--- src/rtl/axi_lite_read_arbiter_pkg.sv ---
// Shared definitions for the AXI-lite read arbiter.
//   MST_IFU / MST_LSU : 1-bit owner ids stored in the order FIFO and used as the grant value
//   arb_state_e       : ARB (free arbitration) / LOCK (grant frozen while AR is stalled)
//   RESP_*            : AXI response codes; rresp is passed through unmodified
//   other_mst()       : the master that did not win, used by the round-robin pointer
package axi_lite_read_arbiter_pkg;

    localparam logic MST_IFU = 1'b0;
    localparam logic MST_LSU = 1'b1;

    typedef enum logic {
        ARB_ST_ARB  = 1'b0,
        ARB_ST_LOCK = 1'b1
    } arb_state_e;

    localparam logic [1:0] RESP_OKAY   = 2'b00;
    localparam logic [1:0] RESP_SLVERR = 2'b10;
    localparam logic [1:0] RESP_DECERR = 2'b11;

    function automatic logic other_mst(input logic mst);
        return ~mst;
    endfunction

endpackage

--- src/rtl/axi_lite_read_arbiter_order_fifo.sv ---
// arb_order_fifo: 1-bit wide, DEPTH deep FIFO of AR owner ids.
//   clk, rst      : clock, asynchronous active-high reset (FIFO empties)
//   push, push_id : write push_id at the tail (caller never pushes when full)
//   pop           : drop the head entry (caller never pops when empty)
//   full, empty   : occupancy flags from the registered count
//   head          : owner id of the oldest entry, combinational
// DEPTH must be a power of two so the pointers wrap naturally.
module arb_order_fifo #(
    parameter int DEPTH = 4
) (
    input  logic clk,
    input  logic rst,
    input  logic push,
    input  logic push_id,
    input  logic pop,
    output logic full,
    output logic empty,
    output logic head
);

    localparam int PTR_W = $clog2(DEPTH);
    localparam int CNT_W = PTR_W + 1;

    logic [DEPTH-1:0] slot_reg;
    logic [DEPTH-1:0] slot_wr_en;
    logic [PTR_W-1:0] wr_ptr_reg;
    logic [PTR_W-1:0] rd_ptr_reg;
    logic [CNT_W-1:0] count_reg;

    genvar gi;
    generate
        for (gi = 0; gi < DEPTH; gi++) begin : g_slot_wr
            assign slot_wr_en[gi] = push && (wr_ptr_reg == PTR_W'(gi));
        end
    endgenerate

    always_ff @(posedge clk or posedge rst) begin
        if (rst) begin
            slot_reg   <= '0;
            wr_ptr_reg <= '0;
            rd_ptr_reg <= '0;
            count_reg  <= '0;
        end else begin
            for (int i = 0; i < DEPTH; i++) begin
                if (slot_wr_en[i]) begin
                    slot_reg[i] <= push_id;
                end
            end
            if (push) begin
                wr_ptr_reg <= wr_ptr_reg + PTR_W'(1);
            end
            if (pop) begin
                rd_ptr_reg <= rd_ptr_reg + PTR_W'(1);
            end
            // Simultaneous push and pop leaves the count unchanged.
            case ({push, pop})
                2'b10:   count_reg <= count_reg + CNT_W'(1);
                2'b01:   count_reg <= count_reg - CNT_W'(1);
                default: count_reg <= count_reg;
            endcase
        end
    end

    assign full  = (count_reg == CNT_W'(DEPTH));
    assign empty = (count_reg == '0);
    assign head  = slot_reg[rd_ptr_reg];

endmodule

--- src/rtl/axi_lite_read_arbiter.sv ---
// axi_lite_read_arbiter: shares one AXI-lite read port (AR + R) between the
// instruction fetch unit (m0) and the load/store unit (m1).
//   clk, rst           : core clock, asynchronous active-high reset
//   m0_* / m1_*        : ifu / lsu AR and R channels (slave side of the arbiter)
//   s_*                : AR and R channels towards the memory / crossbar slave
// AXI-lite carries no IDs, so an order FIFO records the owner of every accepted
// AR and steers the in-order R beats back to it. AR and R paths are combinational.
// Build option ARB_RR_EN: round-robin between the masters; when undefined the
// lsu (m1) has fixed priority over the ifu (m0).
module axi_lite_read_arbiter
    import axi_lite_read_arbiter_pkg::*;
#(
    parameter int ADDR_W    = 64,
    parameter int DATA_W    = 32,
    parameter int OST_DEPTH = 4
) (
    input  logic              clk,
    input  logic              rst,
    input  logic              m0_arvalid,
    output logic              m0_arready,
    input  logic [ADDR_W-1:0] m0_araddr,
    output logic              m0_rvalid,
    input  logic              m0_rready,
    output logic [1:0]        m0_rresp,
    output logic [DATA_W-1:0] m0_rdata,
    input  logic              m1_arvalid,
    output logic              m1_arready,
    input  logic [ADDR_W-1:0] m1_araddr,
    output logic              m1_rvalid,
    input  logic              m1_rready,
    output logic [1:0]        m1_rresp,
    output logic [DATA_W-1:0] m1_rdata,
    output logic              s_arvalid,
    input  logic              s_arready,
    output logic [ADDR_W-1:0] s_araddr,
    input  logic              s_rvalid,
    output logic              s_rready,
    input  logic [1:0]        s_rresp,
    input  logic [DATA_W-1:0] s_rdata
);

    arb_state_e        state_reg, state_next;
    logic              grant_reg, grant_next;
    logic              arb_pick;
    logic              grant;
    logic              sel_arvalid;
    logic [ADDR_W-1:0] sel_araddr;
    logic              ar_present;
    logic              ar_push;
    logic              r_accept;
    logic              r_pop;
    logic              fifo_full, fifo_empty, fifo_head;

`ifdef ARB_RR_EN
    // rr_reg names the master that wins when both request.
    logic rr_reg, rr_next;

    always_comb begin
        rr_next = rr_reg;
        if (ar_push) begin
            rr_next = other_mst(grant);
        end
    end

    always_ff @(posedge clk or posedge rst) begin
        if (rst) begin
            rr_reg <= MST_IFU;
        end else begin
            rr_reg <= rr_next;
        end
    end

    always_comb begin
        arb_pick = grant_reg;
        if (m0_arvalid && m1_arvalid) begin
            arb_pick = rr_reg;
        end else if (m1_arvalid) begin
            arb_pick = MST_LSU;
        end else if (m0_arvalid) begin
            arb_pick = MST_IFU;
        end
    end
`else
    always_comb begin
        arb_pick = grant_reg;
        if (m1_arvalid) begin
            arb_pick = MST_LSU;
        end else if (m0_arvalid) begin
            arb_pick = MST_IFU;
        end
    end
`endif

    // Once an AR has been presented and stalled, the grant must not move,
    // otherwise s_arvalid/s_araddr would change before the handshake.
    assign grant = (state_reg == ARB_ST_LOCK) ? grant_reg : arb_pick;

    assign sel_arvalid = (grant == MST_LSU) ? m1_arvalid : m0_arvalid;
    assign sel_araddr  = (grant == MST_LSU) ? m1_araddr  : m0_araddr;

    // A full FIFO blocks AR outright, even if a pop happens this cycle.
    assign ar_present = sel_arvalid && !fifo_full;
    assign ar_push    = ar_present && s_arready;

    always_comb begin
        state_next = state_reg;
        grant_next = grant_reg;
        case (state_reg)
            ARB_ST_ARB: begin
                grant_next = arb_pick;
                if (ar_present && !s_arready) begin
                    state_next = ARB_ST_LOCK;
                end
            end
            ARB_ST_LOCK: begin
                if (ar_push) begin
                    state_next = ARB_ST_ARB;
                end
            end
            default: begin
                state_next = ARB_ST_ARB;
            end
        endcase
    end

    always_ff @(posedge clk or posedge rst) begin
        if (rst) begin
            state_reg <= ARB_ST_ARB;
            grant_reg <= MST_LSU;
        end else begin
            state_reg <= state_next;
            grant_reg <= grant_next;
        end
    end

    // R steering: the FIFO head owns the current beat. With an empty FIFO
    // s_rready stays low, so a stray beat stalls instead of being misrouted.
    assign r_accept = !fifo_empty && ((fifo_head == MST_LSU) ? m1_rready : m0_rready);
    assign r_pop    = s_rvalid && r_accept;

    arb_order_fifo #(
        .DEPTH (OST_DEPTH)
    ) u_order_fifo (
        .clk     (clk),
        .rst     (rst),
        .push    (ar_push),
        .push_id (grant),
        .pop     (r_pop),
        .full    (fifo_full),
        .empty   (fifo_empty),
        .head    (fifo_head)
    );

    // Handshake outputs are forced low for as long as rst is held.
    assign s_arvalid  = ar_present && !rst;
    assign s_araddr   = sel_araddr;
    assign m0_arready = !rst && !fifo_full && s_arready && (grant == MST_IFU);
    assign m1_arready = !rst && !fifo_full && s_arready && (grant == MST_LSU);

    assign s_rready  = r_accept && !rst;
    assign m0_rvalid = !rst && !fifo_empty && s_rvalid && (fifo_head == MST_IFU);
    assign m1_rvalid = !rst && !fifo_empty && s_rvalid && (fifo_head == MST_LSU);

    assign m0_rdata = s_rdata;
    assign m1_rdata = s_rdata;
    assign m0_rresp = s_rresp;
    assign m1_rresp = s_rresp;

endmodule

--- config.mk ---
export PLATFORM = asap7
export DESIGN_NAME = axi_lite_read_arbiter
export DESIGN_NICKNAME = d
export VERILOG_FILES = /design/src/rtl/axi_lite_read_arbiter_pkg.sv /design/src/rtl/axi_lite_read_arbiter_order_fifo.sv /design/src/rtl/axi_lite_read_arbiter.sv
export SDC_FILE = /design/constraint.sdc
export NUM_CORES = 1
export LEC_CHECK = 0
export BUFFER_PORTS_ARGS = -buffer_cell BUFx3_ASAP7_75t_R
export CAP_MARGIN = 20
export CORE_MARGIN = 1
export CORE_UTILIZATION = 34
export CORNER = BC
export CTS_CLUSTER_SIZE = 40
export DETAILED_ROUTE_END_ITERATION = 7
export PLACE_DENSITY = 0.83
export SYNTH_ARGS = -nofsm -noshare
export SYNTH_HDL_FRONTEND = slang
export SYNTH_SLANG_ARGS = --single-unit
export TNS_END_PERCENT = 20
--- constraint.sdc ---
# times in ps, capacitances in fF
create_clock -name clk -period 217 [get_ports clk]
set_input_delay 43.4 -clock clk [delete_from_list [all_inputs] [get_ports clk]]
set_output_delay 43.4 -clock clk [all_outputs]
set_load 10 [all_outputs]
# ---- Yosys cells after proc, flatten, opt, wreduce, memory -nomap -nowiden
# Index checks and enable logic that the tools add are counted.
dict set report op_classes {
  n_addsub 4
  mul 0
  div_mod_pow 0
  magnitude_cmp 1
  eq_ne 6
  shift 0
  mux 12
  n_bitwise 3
  n_reduce_logical 26
}
# operator count
set op_table {}
lappend op_table {{2-to-1 mux 64 bit} 1}
lappend op_table {{logical AND 1 bit} 19}
lappend op_table {{2-to-1 mux 1 bit} 8}
lappend op_table {{equality test 2 bit (second input constant)} 3}
lappend op_table {{one-hot mux 3 bit (2 select lines)} 1}
lappend op_table {{adder 2 x 1 -> 2 bit (second input constant)} 2}
lappend op_table {{equality test 2 x 1 -> 1 bit (second input constant)} 2}
lappend op_table {{logical NOT 1 bit} 4}
lappend op_table {{adder 3 x 1 -> 3 bit (second input constant)} 1}
lappend op_table {{equality test 3 bit (second input constant)} 1}
lappend op_table {{logical NOT 3 bit} 1}
lappend op_table {{less-than comparator 2 x 3 -> 1 bit (second input constant)} 1}
lappend op_table {{inverter 1 bit} 3}
lappend op_table {{subtractor 3 x 1 -> 3 bit (second input constant)} 1}
lappend op_table {{binary-select mux 1 bit (select 2 bit)} 1}
lappend op_table {{logical NOT 2 bit} 1}
lappend op_table {{one-hot mux 1 bit (2 select lines)} 1}
lappend op_table {{nonzero test 2 bit} 1}
dict set report totals {
  reg_bits 13
  latchBits 0
  mem_bits_rw 0
  mem_bits_ro 0
  inputBits 170
  output_inout_bits 138
  word_cells 61
  n_memories 0
}

# ---- Depth between registers and ports, before layout
# Gate-level depths: netlist of the first run.
dict set report depth {
  ltp_word 8
  depth_mapped 6
  depth_no_buf 6
}

# ---- Modules after synthesis
# From an unflattened synthesis of the first run, not the netlist that was laid out.
dict set report unflattened {
  hier_cells 302
  area_unflattened_um2 30.589
}
# mod instances cells_per_inst area_each_um2 seq_area_each_um2
set by_module_without_submodules {}
lappend by_module_without_submodules {axi_lite_read_arbiter 1 243 21.695 0.758}
lappend by_module_without_submodules {arb_order_fifo 1 59 8.894 4.170}

# ---- Least setup slack after synthesis of the first run
# No wires, ideal clock.
dict set report synth_timing {
  path_type {reg2out}
  startpoint {register state_reg}
  endpoint {output port s_araddr[24]}
  arrival_time_ps 183.0
  required_time_ps 173.6
  setup_slack_ps -9.4
  path_stages_with_launch 7
  path_buffers 2
  cell_sequence {DFFASRHQNx1 AOI21x1 AOI21x1 INVx1 BUFx2 BUFx2 AO21x1}
}
dict set report synth_between {
  elab_chain_len 2
}
# element line
set synth_lines {}
lappend synth_lines {{start: declaration} axi_lite_read_arbiter.sv:42} ;# arb_state_e state_reg, state_next;
lappend synth_lines {{start signal: assignment} axi_lite_read_arbiter.sv:131} ;# state_reg <= state_next;
lappend synth_lines {{2-to-1 mux 1 bit} n/a}
lappend synth_lines {{2-to-1 mux 64 bit} axi_lite_read_arbiter.sv:99} ;# assign sel_araddr = (grant == MST_LSU) ? m1_araddr : m0_araddr;
lappend synth_lines {{end: declaration} axi_lite_read_arbiter.sv:35} ;# output logic [ADDR_W-1:0] s_araddr,
# No other way between the ends.

# ---- Worst setup path after layout of the first run
dict set report layout_timing {
  startpoint {register state_reg}
  endpoint {output port s_araddr[15]}
}
# The elaborated chain is that of the path after synthesis.

==> results.md, run 1 <==
* GRT overflow at 0
* Final Setup Violations at 69
* CP Launch Point: state_reg$_DFF_PP0_
* RR Endpoint: u_order_fifo.count_reg[1]$_DFFE_PP0P_
* Area of the core at 84.77 sq um
* Largest net degree at the start of global routing at 26
* FF+latch count, synth at 13
* # DRC at 0
* Fraction of layout cells with a size suffix above 1 at 81.76%
* Worst path required time at 174 ps
* Fin util at 60.22%
* Worst Hold Slack at 17.16 ps
* Gate count after technology mapping at 290
* Max reg flops at 4
* Htree depth at 1
* Remaining antenna violation count after routing at 0
* Pint at 1443 uW
* P&R area growth vs syn at 74.27%
* Worst Setup EP: s_araddr[15]
* Nets at 615
* DIE AREA at 127.3 sq um
* Routability cong. at 0.5750
* Uppermost routed layer: M6
* Worst slack, placed at -2.504 ps
* Fin crit share at 113.9%
* Mean post-synth cell area at 0.1010 sq um
* Slew Viols, Final at 0
* Run status: complete, but fails checks
* Gr usage total at 9.523%
* Critical Path Source Type: flop
* Pre-antenna DRT Iters at 2
* Io pins at 308
* Logic pwr share at 91.1%
* Reg2Reg Depth at 6
* CTS Sinks at 13
* Crit Path Class: reg2out
* DRT M2 WL at 298 um
* Clock Power Share at 1.8%
* Post-Route Skew at 1.684 ps
* Sw power at 1561 uW
* Wire per inst at 2.031 um
* Row count at 34
* R2r setup slk at 28 ps
* Vias per cell at 6.123
* Warnings from Yosys at 1
* CP max stage cell: DFFASRHQNx1
* Endpoint class of the critical path: output pin
* Reg2reg start: u_order_fifo.rd_ptr_reg[0]$_DFFE_PP0P_
* Routed wl M3 at 409 um
* First-pass GRT wire length at 1534 um
* Antenna fix cells at 0
* Fillers at 412
* Min-Delay Path Class: in2async
* Final Hold Fails at 0
* TritonCTS clock tree: done
* Sw Ratio at 51.97%
* Commonest non-fill, non-tap cell in the layout: BUFx3
* Num CTS Buffers at 3
* Worst-path clk slew at 17 ps
* Crit path arrival time at 204 ps
* Leakage at 0.03638 uW
* Worst-path fanout max at 17
* Routed WL at 1040 um
* DR vias at 3135
* Max Cap Viol at 0
* Fin worst setup slack at -30.15 ps
* M4 WL post-DR at 198 um
* Max IR drop VDD at 0.01528 V
* Hpwl dp at 866.3 um
* Library cells used by synthesis at 24
* CP Cell Sequence: AOI21x1, AOI21x1, INVx2, BUFx6f, BUFx12f, AO21x1, BUFx6f
* DP Area at 45.37 sq um
* CTS max path bufs at 2
* Post-Synthesis Cell Area at 29.29 sq um
* Sequential fraction of the synthesis area at 16.82%
* Failing checks: negative setup slack
* Number of global-route vias before repair at 3238
* Die Wd at 11.28 um
* Starting Density at 34.55%
* Setup TNS at -1742 ps
* CTS Root Cell: BUFx2
* Die Y at 11.28 um
* Later-pin clock latency in the skew report at 30 ps
* Post-Layout Inst Area at 51.04 sq um
* Most frequent cells in the layout: BUFx3 (144), AND2x2 (71), BUFx6f (68), AO21x2 (39), AO21x1 (25)
* Worst-margin pin slew at 42.27 ps
* Cell Pwr Density at 58860 mW/mm^2
* CP peak stage delay at 52 ps
* Unrepaired setup endpoints after global routing: true
* Fmax achieved at 4046 MHz
* I/O Buffers at 205
* Max_slew headroom at 86.79%
* Post-CTS Hold Fix Bufs at 0
* Tmin final at 247.2 ps
* Flop pwr share at 7.1%
* DRT iter0 DRCs at 38
==> critical path: cells and delay by family (launching register included) <==
kind                   cells  cell delay, ps
buffers and inverters      4              61
AO/OA/AOI/OAI              3              53
flip-flops                 1              52
==> synthesized netlist by cell type <==
master	count	area (sq um)
AND2x2	75	6.561
AND3x1	4	0.3499
AND4x1	2	0.2041
AO211x2	3	0.6998
AO21x1	64	5.599
AO22x2	2	0.2916
AOI21x1	3	0.3499
BUFx2	82	5.978
DFFASRHQNx1	13	4.928
INVx1	11	0.4811
NAND2x1	1	0.08748
NAND2x2	1	0.1458
NAND3x2	1	0.2916
NOR2x1	2	0.1750
NOR3x1	1	0.1604
OA211x2	1	0.1166
OA21x2	4	0.4082
OAI21x1	5	0.5832
OR2x2	2	0.1750
OR3x1	4	0.3499
TIEHIx1	1	0.04374
XNOR2x1	2	0.3499
XNOR2x2	5	0.8019
XOR2x2	1	0.1604
==> cell families after synthesis <==
logic type | count (synthesis) | share of synthesized area [%]
and+or+nand+nor | 93 | 29.02
xor gates and xnor gates | 8 | 4.480
buffers and inverters | 93 | 22.05
DFF | 13 | 16.82
other | 1 | 0.1493
AOI/OAI and AO/OA | 82 | 27.48
==> power by group through the flow <==
stage / clock, uW / sequential [uW] / combinational, uW
CTS: 54.2 / 213 / 2750
global route: 56.8 / 216 / 2810
detailed placement: 0 / 212 / 2320
global placement: 0 / 211 / 2310
finish: 54.0 / 213 / 2740
floorplan: 0 / 217 / 1880
==> area by class of cell <==
class                      instances  area (sq um)  area share, %
tie                               13        0.5686          1.114
multi-input combinational        183         18.78          36.79
inverter                          11        0.5395          1.057
timing repair buffer             220         23.95          46.93
tap                               68         1.983          3.885
sequential                        13         4.928          9.654
clock buffer                       4        0.2916         0.5713
==> per-layer routing <==
metal	up-vias	GRT usage, %
M1	1167	-
M2	1459	16.62
M3	295	17.40
M4	200	7.362
M5	14	5.798
M6	0	0.2580
M7	-	0
==> what timing repair did <==
item,CTS,global route
setup buffers,1,0
pin swaps,10,9
cloned,4,0
hold endpoints to repair,0,0
gates resized for setup,152,2
setup endpoints to repair,70,70
==> worst min path at each step <==
stage                                     startpoint                               endpoint  slack (ps)  cells past startpoint
6_report                                         rst  u_order_fifo.count_reg[2]$_DFFE_PP0P_          17                      2
5_1_grt                                          rst  u_order_fifo.count_reg[1]$_DFFE_PP0P_          18                      2
4_1_cts                                          rst  u_order_fifo.count_reg[1]$_DFFE_PP0P_          18                      2
3_5_place_dp   u_order_fifo.count_reg[2]$_DFFE_PP0P_  u_order_fifo.count_reg[2]$_DFFE_PP0P_          43                      1
3_3_place_gp   u_order_fifo.count_reg[2]$_DFFE_PP0P_  u_order_fifo.count_reg[2]$_DFFE_PP0P_          43                      1
2_1_floorplan  u_order_fifo.count_reg[1]$_DFFE_PP0P_  u_order_fifo.count_reg[1]$_DFFE_PP0P_          41                      1
==> per-stage QoR <==
step	std cells	total power [uW]
final	512	3005
after CTS	512	3012
after floorplan	302	2095
after global routing	512	3080
after global placement	503	2517
after detailed placement	503	2531
Note: power is estimated with default switching activity, not from simulation.
==> inputs of run 2 (changes only) <==
Settings changed: CORE_ASPECT_RATIO set to 0.5, CORE_UTILIZATION 34 to 35, CTS_BUF_LIST set to BUFx8_ASAP7_75t_R, PLACE_DENSITY 0.83 to 0.85.
==> results.md, run 2 (synthesis results as in run 1) <==
* Antenna fix cells at 0
* Worst path required time at 174 ps
* DR vias at 3324
* Crit Path Class: reg2out
* Nets at 625
* Fillers at 397
* Die Wd at 14.94 um
* Num CTS Buffers at 3
* Post-CTS Hold Fix Bufs at 0
* Critical Path Source Type: flop
* Io pins at 308
* DRT iter0 DRCs at 40
* Flop pwr share at 6.6%
* Slew Viols, Final at 0
* Sw Ratio at 50.80%
* Max Cap Viol at 0
* Max reg flops at 4
* Worst slack, placed at -0.5899 ps
* Remaining antenna violation count after routing at 0
* Post-Route Skew at 1.199 ps
* Top cell by count, worst path: BUFx6f
* Fin crit share at 112.7%
* Fin worst setup slack at -27.66 ps
* Final Setup Violations at 69
* Clock Power Share at 3.0%
* Leakage at 0.03805 uW
* Max IR drop VDD at 0.02433 V
* CTS Root Cell: BUFx8
* Largest net degree at the start of global routing at 23
* TritonCTS clock tree: done
* Crit path arrival time at 201 ps
* Worst-path fanout max at 11
* Area of the core at 80.15 sq um
* Worst-path clk slew at 10 ps
* Unrepaired setup endpoints after global routing: true
* Fin util at 65.25%
* Final std cells w/o fill at 500
* Htree depth at 1
* CP max stage cell: DFFASRHQNx1
* Pint at 1577 uW
* Final Hold Fails at 0
* RR Endpoint: u_order_fifo.count_reg[2]$_DFFE_PP0P_
* Fraction of layout cells with a size suffix above 1 at 81.50%
* Row count at 23
* Cell Pwr Density at 61300 mW/mm^2
* Routability cong. at 0.6195
* CP Cell Sequence: BUFx3, AOI21x1, BUFx6f, INVx8, BUFx6f, AO21x1, BUFx6f
* Vias per cell at 6.648
* Worst-margin pin slew at 41.45 ps
* CTS Sinks at 13
* CP peak stage delay at 44 ps
* Starting Density at 36.55%
* Min-Delay Path Class: in2async
* DIE AREA at 126.5 sq um
* Gr usage total at 10.77%
* Tmin final at 244.7 ps
* GRT overflow at 0
* Hpwl dp at 926.2 um
* Later-pin clock latency in the skew report at 33 ps
* Dpl cells at 481
* Worst Hold Slack at 35.11 ps
* Pre-antenna DRT Iters at 2
* Routed WL at 1212 um
* Run status: complete, but fails checks
* CTS max path bufs at 2
* Sw power at 1629 uW
* Fmax achieved at 4087 MHz
* Endpoint class of the critical path: output pin
* P&R area growth vs syn at 78.55%
* Commonest non-fill, non-tap cell in the layout: BUFx3
* Most frequent cells in the layout: BUFx3 (144), AND2x2 (68), BUFx6f (63), AO21x2 (39), AO21x1 (25)
* First-pass GRT wire length at 1693 um
* R2r setup slk at 26 ps
* Reg2Reg Depth at 6
* Max_slew headroom at 87.05%
* Reg2reg start: u_order_fifo.rd_ptr_reg[0]$_DFFE_PP0P_
* Logic pwr share at 90.4%
* Number of global-route vias before repair at 3405
* Wire per inst at 2.424 um
* Failing checks: negative setup slack
* Die Y at 8.469 um
* I/O Buffers at 205
* # DRC at 0
[run 2: cell count changes in the layout (fill, tap and decap cells not counted), moves of 3 or more]
cell     previous run  this run
AND2x2             71        68
AND2x4              4         7
BUFx12f             3         6
BUFx2               4         0
BUFx4f              3        17
BUFx6f             68        63
BUFx8               0         3
INVx1               7        10
INVx2               4         1
[run 2: metal layers]
layer / GRT usage [%] / part of all wire, % / routed length, um / up-vias
M1: - / - / - / 1188
M3: 21.26 / 42 / 512 / 298
M6: 0.5874 / 0.41 / 5 / 0
M5: 10.34 / 19 / 234 / 23
M7: 0 / 0 / 0 / -
M2: 17.86 / 28 / 336 / 1544
M4: 3.939 / 10 / 123 / 271
[run 2: worst max path at each step]
stage	from	endpoint	slack, ps
after floorplan	state_reg$_DFF_PP0_	s_araddr[10]	-2
after global placement	m0_arvalid	s_araddr[59]	0.4
after detailed placement	m0_arvalid	s_araddr[59]	-0.6
after CTS	state_reg$_DFF_PP0_	s_araddr[39]	-25
after global routing	state_reg$_DFF_PP0_	s_araddr[5]	-32
final	state_reg$_DFF_PP0_	s_araddr[5]	-28
[run 2: area by class of cell]
type	count	area (sq um)	share of cell area (%)
clock buffer	3	0.5249	1.004
clock inverter	1	0.04374	0.08364
inverter	11	0.5978	1.143
tap	46	1.341	2.565
sequential	13	4.928	9.423
timing repair buffer	230	25.34	48.45
multi-input combinational	183	18.95	36.24
tie	13	0.5686	1.087
[run 2: critical path, delay by kind of cell (launching register included)]
kind | cells | cell delay, ps
buffers and inverters | 5 | 83
DFF | 1 | 44
AOI/OAI and AO/OA | 2 | 34
[run 2: power by group through the flow]
stage / combinational (uW) / sequential [uW] / clock (uW)
after floorplan: 1880 / 217 / 0
after global placement: 2320 / 212 / 0
after detailed placement: 2330 / 213 / 0
after CTS: 2790 / 212 / 95.3
after global routing: 2960 / 214 / 98.5
final: 2900 / 211 / 95.6
[run 2: per-stage QoR]
step	power (uW)	area, sq um	TNS (ps)
finish	3206	52.30	-1615
global route	3269	52.30	-1965
CTS	3094	50.96	-1476
detailed placement	2540	44.80	-0.5899
global placement	2533	44.80	0
floorplan	2095	30.40	-33.82
[run 2: what timing repair did]
action | 4_1_cts | 5_1_grt
cloned | 6 | 5
setup endpoints to repair | 70 | 70
setup buffers | 2 | 2
pin swaps | 8 | 3
resized for setup | 151 | 18
==> inputs of run 3 (changes only) <==
Settings changed: RECOVER_POWER set to 100.
==> results.md, run 3 (synthesis results as in run 1) <==
* Antenna fix cells at 0
* Die Y at 8.469 um
* P&R area growth vs syn at 77.40%
* CP max stage cell: DFFASRHQNx1
* Fin worst setup slack at -27.34 ps
* Hpwl dp at 926.2 um
* Largest net degree at the start of global routing at 23
* Remaining antenna violation count after routing at 0
* Max reg flops at 4
* Starting Density at 36.55%
* DR vias at 3321
* Commonest non-fill, non-tap cell in the layout: BUFx3
* Htree depth at 1
* Worst-path clk slew at 10 ps
* Vias per cell at 6.642
* DIE AREA at 126.5 sq um
* Fraction of layout cells with a size suffix above 1 at 80.40%
* Total power at 3187 uW
* CTS max path bufs at 2
* Fin crit share at 112.6%
* First-pass GRT wire length at 1693 um
* DRT iter0 DRCs at 28
* Post-Route Skew at 1.182 ps
* CP top delay family: buffers and inverters
* Setup TNS at -1617 ps
* CP peak stage delay at 44 ps
* Max IR drop VDD at 0.02427 V
* Min-Delay Path Class: in2async
* Area of the core at 80.15 sq um
* Nets at 625
* Unrepaired setup endpoints after global routing: true
* Max_slew headroom at 81.64%
* I/O Buffers at 205
* Cell Pwr Density at 61330 mW/mm^2
* Top cell by count, worst path: BUFx6f
* Later-pin clock latency in the skew report at 33 ps
* Routability cong. at 0.6195
* Final Setup Violations at 69
* Buf/Inv on CP at 5
* Failing checks: negative setup slack
* Num CTS Buffers at 3
* Critical Path Source Type: flop
* Wire per inst at 2.418 um
* # DRC at 0
* Io pins at 308
* Final std cells w/o fill at 500
* Run status: complete, but fails checks
* Row count at 23
* Slew Viols, Final at 0
* GRT overflow at 0
* Dpl cells at 481
* Max Cap Viol at 0
* Number of global-route vias before repair at 3405
* Routed WL at 1209 um
* Tmin final at 244.3 ps
* Worst path required time at 174 ps
* Worst-path fanout max at 11
* Worst-margin pin slew at 58.74 ps
* Leakage at 0.03768 uW
* CTS Sinks at 13
* Crit path arrival time at 201 ps
* Final Hold Fails at 0
* Gr usage total at 10.77%
* Most frequent cells in the layout: BUFx3 (141), AND2x2 (68), BUFx6f (63), AO21x2 (39), AO21x1 (25)
* Endpoint class of the critical path: output pin
* Die Wd at 14.94 um
* Pre-antenna DRT Iters at 3
* CTS Root Cell: BUFx8
* TritonCTS clock tree: done
* Fmax achieved at 4093 MHz
* CP Cell Sequence: BUFx3, AOI21x1, BUFx6f, INVx8, BUFx6f, AO21x1, BUFx6f
* Crit Path Class: reg2out
## run 3: stage by stage
| stage | hold slack (ps) | instance area (sq um) | setup WS (ps) | util, % |
|---|---|---|---|---|
| floorplan | 41.06 | 30.40 | -1.691 | - |
| CTS | 34.70 | 50.96 | -24.74 | 63.58 |
| finish | 41.35 | 51.96 | -27.34 | 64.84 |
| global route | 44.45 | 51.96 | -32.01 | 64.84 |
| detailed placement | 44.40 | 44.80 | -0.5899 | 55.90 |
| global placement | 43.93 | 44.80 | 0.4387 | 55.90 |
## run 3: final timing paths
check                      cells past startpoint                                      to  slack (ps)                                   from
min in group clk                               3                     state_reg$_DFF_PP0_          45                             m1_arvalid
hold reg to reg                                1   u_order_fifo.count_reg[2]$_DFFE_PP0P_          45  u_order_fifo.count_reg[2]$_DFFE_PP0P_
setup reg to reg                               7   u_order_fifo.count_reg[2]$_DFFE_PP0P_          14                    state_reg$_DFF_PP0_
max in group asynchronous                      3                     grant_reg$_DFF_PP1_         149                                    rst
setup / recovery                               7                             s_araddr[5]         -27                    state_reg$_DFF_PP0_
hold / removal                                 3  u_order_fifo.rd_ptr_reg[0]$_DFFE_PP0P_          41                                    rst
## run 3: final cells by class
cell class / instances / area [sq um]
inverter: 11 / 0.5832
tie: 13 / 0.5686
clock buffer: 3 / 0.5249
timing repair buffer: 230 / 25.30
multi-input combinational: 183 / 18.68
fill: 405 / 28.18
tap: 46 / 1.341
clock inverter: 1 / 0.04374
sequential: 13 / 4.928
## run 3: worst reg2reg max path, delay by kind of cell, from the launching register on
kind,cells,stage delay [ps]
flip-flops,1,44
AO/OA/AOI/OAI,3,82
XOR/XNOR,1,9
AND/OR/NAND/NOR,1,22
buffers and inverters,2,32
## run 3: power breakdown
group | switching (uW) | internal, uW
registers | 45.5 | 165
clock network | 32.1 | 63.5
logic | 1540 | 1340
total | 1620 | 1570
## run 3: metal layers
layer  global-route usage [%]  vias to the layer above  wire length, um
M3                      21.26                      296              511
M5                      10.34                       23              234
M4                      3.939                      271              121
M2                      17.86                     1541              335
M6                     0.5874                        0                5
M7                          0                        -                0
M1                          -                     1190                -
## run 3: repair_timing
action | CTS | global route
resized for setup | 151 | 18
hold buffers | 0 | 0
cloned | 6 | 5
setup endpoints to repair | 70 | 70
setup buffers | 2 | 2
pin swaps | 8 | 3
